<file path="src/rtl/instr_queue.sv">
// instr_queue
// Circular instruction buffer: {opcode, operand_a, operand_b} entries with
// internally managed head/tail pointers. Both sides use valid/ready handshakes.
// The head is first-word-fall-through, and an indexed peek port reads relative
// to the head.
//
// Ports
//   clk, reset_n         clock, async active-low reset
//   wr_valid/wr_ready    producer handshake; wr_opcode/operand_a/operand_b data
//   rd_valid/rd_ready    consumer handshake; rd_opcode/operand_a/operand_b head
//   peek_index           offset from head; peek_valid/peek_* entry at head+index
//   flush                synchronous clear of contents and sticky flags
//   count, full, empty   occupancy status (registered / derived from registers)
//   overflow, underflow  sticky error flags (push when full / pop when empty)
module instr_queue #(
  parameter int DEPTH = 32,
  parameter int OPW   = 32,
  parameter int OPCW  = 4
) (
  input  logic                     clk,
  input  logic                     reset_n,
  input  logic                     wr_valid,
  output logic                     wr_ready,
  input  logic [OPCW-1:0]          wr_opcode,
  input  logic [OPW-1:0]           wr_operand_a,
  input  logic [OPW-1:0]           wr_operand_b,
  output logic                     rd_valid,
  input  logic                     rd_ready,
  output logic [OPCW-1:0]          rd_opcode,
  output logic [OPW-1:0]           rd_operand_a,
  output logic [OPW-1:0]           rd_operand_b,
  input  logic [$clog2(DEPTH)-1:0] peek_index,
  output logic                     peek_valid,
  output logic [OPCW-1:0]          peek_opcode,
  output logic [OPW-1:0]           peek_operand_a,
  output logic [OPW-1:0]           peek_operand_b,
  input  logic                     flush,
  output logic [$clog2(DEPTH):0]   count,
  output logic                     full,
  output logic                     empty,
  output logic                     overflow,
  output logic                     underflow
);

  localparam int AW = $clog2(DEPTH);
  localparam logic [AW:0] FULL_CNT = (AW+1)'(DEPTH);

  typedef struct packed {
    logic [OPCW-1:0] opc;
    logic [OPW-1:0]  a;
    logic [OPW-1:0]  b;
  } instr_t;

  instr_t        mem [DEPTH];
  logic [AW-1:0] rd_ptr, wr_ptr, peek_ptr;
  logic [AW:0]   count_q;
  logic          ovf_q, udf_q;
  logic          push, pop;
  instr_t        head, peek;

  // Status is derived purely from registered occupancy.
  assign full     = (count_q == FULL_CNT);
  assign empty    = (count_q == '0);
  assign count    = count_q;
  assign overflow = ovf_q;
  assign underflow = udf_q;

  // Ready depends on state only: a same-cycle pop never frees room for a push.
  assign wr_ready = !full;
  assign rd_valid = !empty;
  assign push     = wr_valid && !full;
  assign pop      = rd_ready && !empty;

  // Head and peek reads; empty / out-of-range slots read as ZERO/0.
  assign peek_ptr   = rd_ptr + peek_index;
  assign peek_valid = ({1'b0, peek_index} < count_q);
  assign head       = empty      ? '0 : mem[rd_ptr];
  assign peek       = peek_valid ? mem[peek_ptr] : '0;

  assign rd_opcode      = head.opc;
  assign rd_operand_a   = head.a;
  assign rd_operand_b   = head.b;
  assign peek_opcode    = peek.opc;
  assign peek_operand_a = peek.a;
  assign peek_operand_b = peek.b;

  // Entry storage; reset clears every slot, flush leaves contents alone.
  always_ff @(posedge clk or negedge reset_n) begin
    if (!reset_n) begin
      for (int i = 0; i < DEPTH; i++) mem[i] <= '0;
    end else if (push && !flush) begin
      mem[wr_ptr] <= '{opc: wr_opcode, a: wr_operand_a, b: wr_operand_b};
    end
  end

  // Pointers, occupancy and sticky flags. Flush wins over push/pop.
  always_ff @(posedge clk or negedge reset_n) begin
    if (!reset_n) begin
      rd_ptr  <= '0;
      wr_ptr  <= '0;
      count_q <= '0;
      ovf_q   <= 1'b0;
      udf_q   <= 1'b0;
    end else if (flush) begin
      rd_ptr  <= '0;
      wr_ptr  <= '0;
      count_q <= '0;
      ovf_q   <= 1'b0;
      udf_q   <= 1'b0;
    end else begin
      if (push) wr_ptr <= wr_ptr + 1'b1;
      if (pop)  rd_ptr <= rd_ptr + 1'b1;
      case ({push, pop})
        2'b10:   count_q <= count_q + 1'b1;
        2'b01:   count_q <= count_q - 1'b1;
        default: count_q <= count_q;
      endcase
      if (wr_valid && full)  ovf_q <= 1'b1;
      if (rd_ready && empty) udf_q <= 1'b1;
    end
  end

endmodule

</file>
<file path="config.mk">
export PLATFORM = asap7
export DESIGN_NAME = instr_queue
export DESIGN_NICKNAME = d
export VERILOG_FILES = /design/src/rtl/instr_queue.sv
export SDC_FILE = /design/constraint.sdc
export NUM_CORES = 2
export LEC_CHECK = 0
export BUFFER_PORTS_ARGS = -buffer_cell BUFx2_ASAP7_75t_R
export CORE_ASPECT_RATIO = 0.75
export CORE_UTILIZATION = 55
export CORNER = WC
export DETAILED_ROUTE_END_ITERATION = 10
export PLACE_DENSITY_LB_ADDON = 0.12
export RECOVER_POWER = 25
export SLEW_MARGIN = 20
export SYNTH_ARGS = -nofsm -noshare
export SYNTH_HDL_FRONTEND = slang
export SYNTH_SLANG_ARGS = --single-unit
</file>
<file path="constraint.sdc">
# times in ps, capacitances in fF
create_clock -name clk -period 2610 [get_ports clk]
set_input_delay 391.5 -clock clk [delete_from_list [all_inputs] [get_ports clk]]
set_output_delay 391.5 -clock clk [all_outputs]
set_load 2 [all_outputs]
</file>
==> metrics.md <==
| Metric | Value |
|---|---|
| Status | finished with violations |
| Violated checks | slew limit |
| RSZ-0062 raised after global routing | no |
| Sequential power share | 27.4% |
| Setup TNS | 0 ps |
| Unique cell type count in the Yosys netlist | 39 |
| CTS Sinks | 2194 |
| CP required | 2219 ps |
| CP startpoint kind | input port |
| 1st-iter DRT viols | 5555 |
| Leak Pwr | 22600 nW |
| Hold WC Path Type | flip-flop to flip-flop |
| Switch Pwr | 1.12 mW |
| Tot GR Track Use | 18.5% |
| Die width | 72.0 um |
| Top achievable clock speed | 0.523 GHz |
| Worst hold margin | 94.4 ps |
| Max FO, Critical Path | 62 |
| CP max stage cell | BUFx5 |
| Post-layout util | 58.2% |
| First-pass detailed-route iteration total | 5 |
| Count of state elements after synthesis | 2194 |
| Post-Syn Area | 2020 um2 |
| Aggregate routed wire length | 63100 um |
| Nets | 16900 |
| IO Count | 227 |
| M3 Use GR | 35.2% |
| Register area | 832 um2 |
| DR WL/cell | 3.60 um |
| Comb power frac | 47.3% |
| GPL Wtd Cong | 0.593 |
| Initial Util | 55.1% |
| Area of the multi-input gates | 1010 um2 |
| Setup WS post-layout | 698 ps |
| Most common cell after layout, fill and taps aside | NAND2x1 |
| Chip height | 54.5 um |
| Setup bufs post-CTS | 0 |
| Sw Ratio | 38.7% |
| Resized cells post-CTS | 0 |
| PwrDens | 1360 nW/um2 |
| Yosys warnings | 1 |
| Clock network power share | 25.3% |
| Clock Root Buffer | BUFx16f |
| Ant diodes | 0 |
| R2r worst-path depth | 10 |
| Register area share after synthesis | 41.2% |
| First-pass GRT wire length | 87900 um |
| Final-layout fill cell count | 19900 |
| Clock Skew | 18.9 ps |
| Period utilisation layout | 73.3% |
| Die Area | 3920 um2 |
| Cts hold-fix bufs | 0 |
| CP Class | input port to output port |
| Total Power | 2.90 mW |
| CTS tree | done |
| WHS Path Cells | 1 |
| Post-route ant nets | 0 |
| Fin crit period | 1912 ps |
| Max Cap Viol | 0 |
| Fin. max-slew vios | 959 |
| Worst path cell trace | BUFx2 -> AND2x2 -> FAx1 -> INVx1 -> FAx1 -> BUFx6f -> INVx2 -> AND2x2 -> BUFx5 -> BUFx5 -> AO33x2 -> OA33x2 -> AND4x1 -> BUFx2 |
| Number of global-route vias before repair | 129000 |
| Cell Int Power | 1.75 mW |
| Commonest cells after routing, fill and taps aside | NAND2x1 (2695), AO21x1 (2302), DFFASRHQNx1 (2194), TIEHIx1 (2194), NOR2x1 (1926) |
| Slew Limit Headroom | -63.0% |
| Grt peak-use layer | M2 |
| Core Box Area | 3660 um2 |
| Final Hold Violating Endpoints | 0 |
| Synth-to-Final Area Change | 5.66% |
| Detailed-route via count | 160000 |
| CTS Buf Count | 125 |
| # rows | 194 |
| Pin count of the biggest net entering global routing | 92 |
| Area contributors post-synth | DFFASRHQNx1 (41%), NAND2x1 (12%), AO21x1 (10%) |
| Crit path capture type | output port |
| Cells after Synth | 15500 |
| Slew @ Worst Pin | 522 ps |
| Slowest stage delay, CP | 130 ps |
| Arrival @ worst endpoint | 1520 ps |
| Fraction of layout cells with a size suffix above 1 | 19.8% |
| Port bufs | 226 |
| Flop2flop setup slack | 1548 ps |
| M4 Resource Use GR | 7.76% |
| Total gr overflow | 0 |
| Peak supply drop | 0.00110 V |
| Clock H-tree levels | 3 |
| Worst-path clk slew | 24 ps |
| Drt drc | 0 |
| Mean area per synthesized cell | 0.130 um2 |
| Post-synth top area share | 41.2% |
| Max Root-Sink Buffers | 4 |
| Vias per inst | 9.11 |
| Clock latency on the worst-skew pair | 182 ps |
| Final HPWL DP | 37100 um |
| M2 Use GR | 45.6% |
| Pre-CTS setup slack | 741 ps |
| Final setup vio count | 0 |
| Cell taking the most area after synthesis | DFFASRHQNx1 |
## cell usage after synthesis (all sizes together)
master and number:
NAND2 2696, AO21 2343, DFFASRHQN 2194, NOR2 1926, BUF 1600, OA211 1478
INV 1137, OR3 681, OA21 359, AO33 344, AND3 285, AND2 199
OR4 121, OA33 46, OR5 23, AND4 20, XNOR2 14, AND5 11
OR2 11, AO221 10, AOI211 10, AOI21 6, AO32 4, FA 4
OAI21 4, XOR2 2, AO31 1, NOR3 1, OA22 1, TIEHI 1
## worst max-delay path, delay by kind of cell
family,cells,cell delay (ps)
adders and majority gates,2,123
AOI/OAI and AO/OA,2,107
buffers and inverters,7,561
and+or+nand+nor,3,244
## sequential cells by signal, indices dropped and copies added, names as in the netlist
signal	count
rd_ptr	5
wr_ptr	5
mem	2176
underflow	1
count	6
overflow	1
## kinds of logic (layout without fill, tap and decap cells)
family | Yosys count | after routing | share of synthesized area, %
fa+ha+maj | 4 | 4 | 0.0404
buf+inv | 2737 | 1980 | 8.94
simple gates | 5974 | 5974 | 26.1
other cells | 1 | 2194 | 0.00217
flops | 2194 | 2194 | 41.2
xor+xnor | 16 | 16 | 0.127
compound gates | 4606 | 4606 | 23.6
## per-layer routing
| layer | share of wire [%] | wire [um] |
|---|---|---|
| M7 | 0.0063 | 4 |
| M2 | 32 | 20400 |
| M4 | 19 | 12300 |
| M3 | 45 | 28600 |
| M6 | 0.29 | 182 |
| M5 | 2.5 | 1570 |
## final timing paths
path,from,end
setup / recovery,peek_index[0],peek_operand_a[15]
hold / removal,mem[213],mem[213]
setup reg to reg,count[2],mem[262]
hold reg to reg,mem[213],mem[213]
max in group asynchronous,reset_n,mem[21]
min in group asynchronous,reset_n,mem[1419]
## power groups by stage
stage                     clock network [mW]  logic [mW]  registers, mW
final                                  0.732        1.37          0.796
after global routing                   0.754        1.41          0.798
after CTS                              0.729        1.33          0.794
after detailed placement                   0        1.33          0.808
after global placement                     0        1.33          0.809
after floorplan                            0        1.14          0.801
## through the flow
step           std cells  instance area, um2
6_report           17600                2130
5_1_grt            17600                2130
4_1_cts            17500                2120
3_5_place_dp       17300                2050
3_3_place_gp       17300                2050
2_1_floorplan      17700                2120
## cell type report
cell class / count / area share (%)
Tie cell: 2194 / 4.50
Sequential cell: 2194 / 39.0
Inverter: 1137 / 2.35
Multi-Input combinational cell: 10600 / 47.2
Timing Repair Buffer: 615 / 2.97
Tap cell: 584 / 0.798
Clock buffer: 180 / 2.98
Clock inverter: 48 / 0.239
Note: power is estimated with default switching activity, not from simulation.
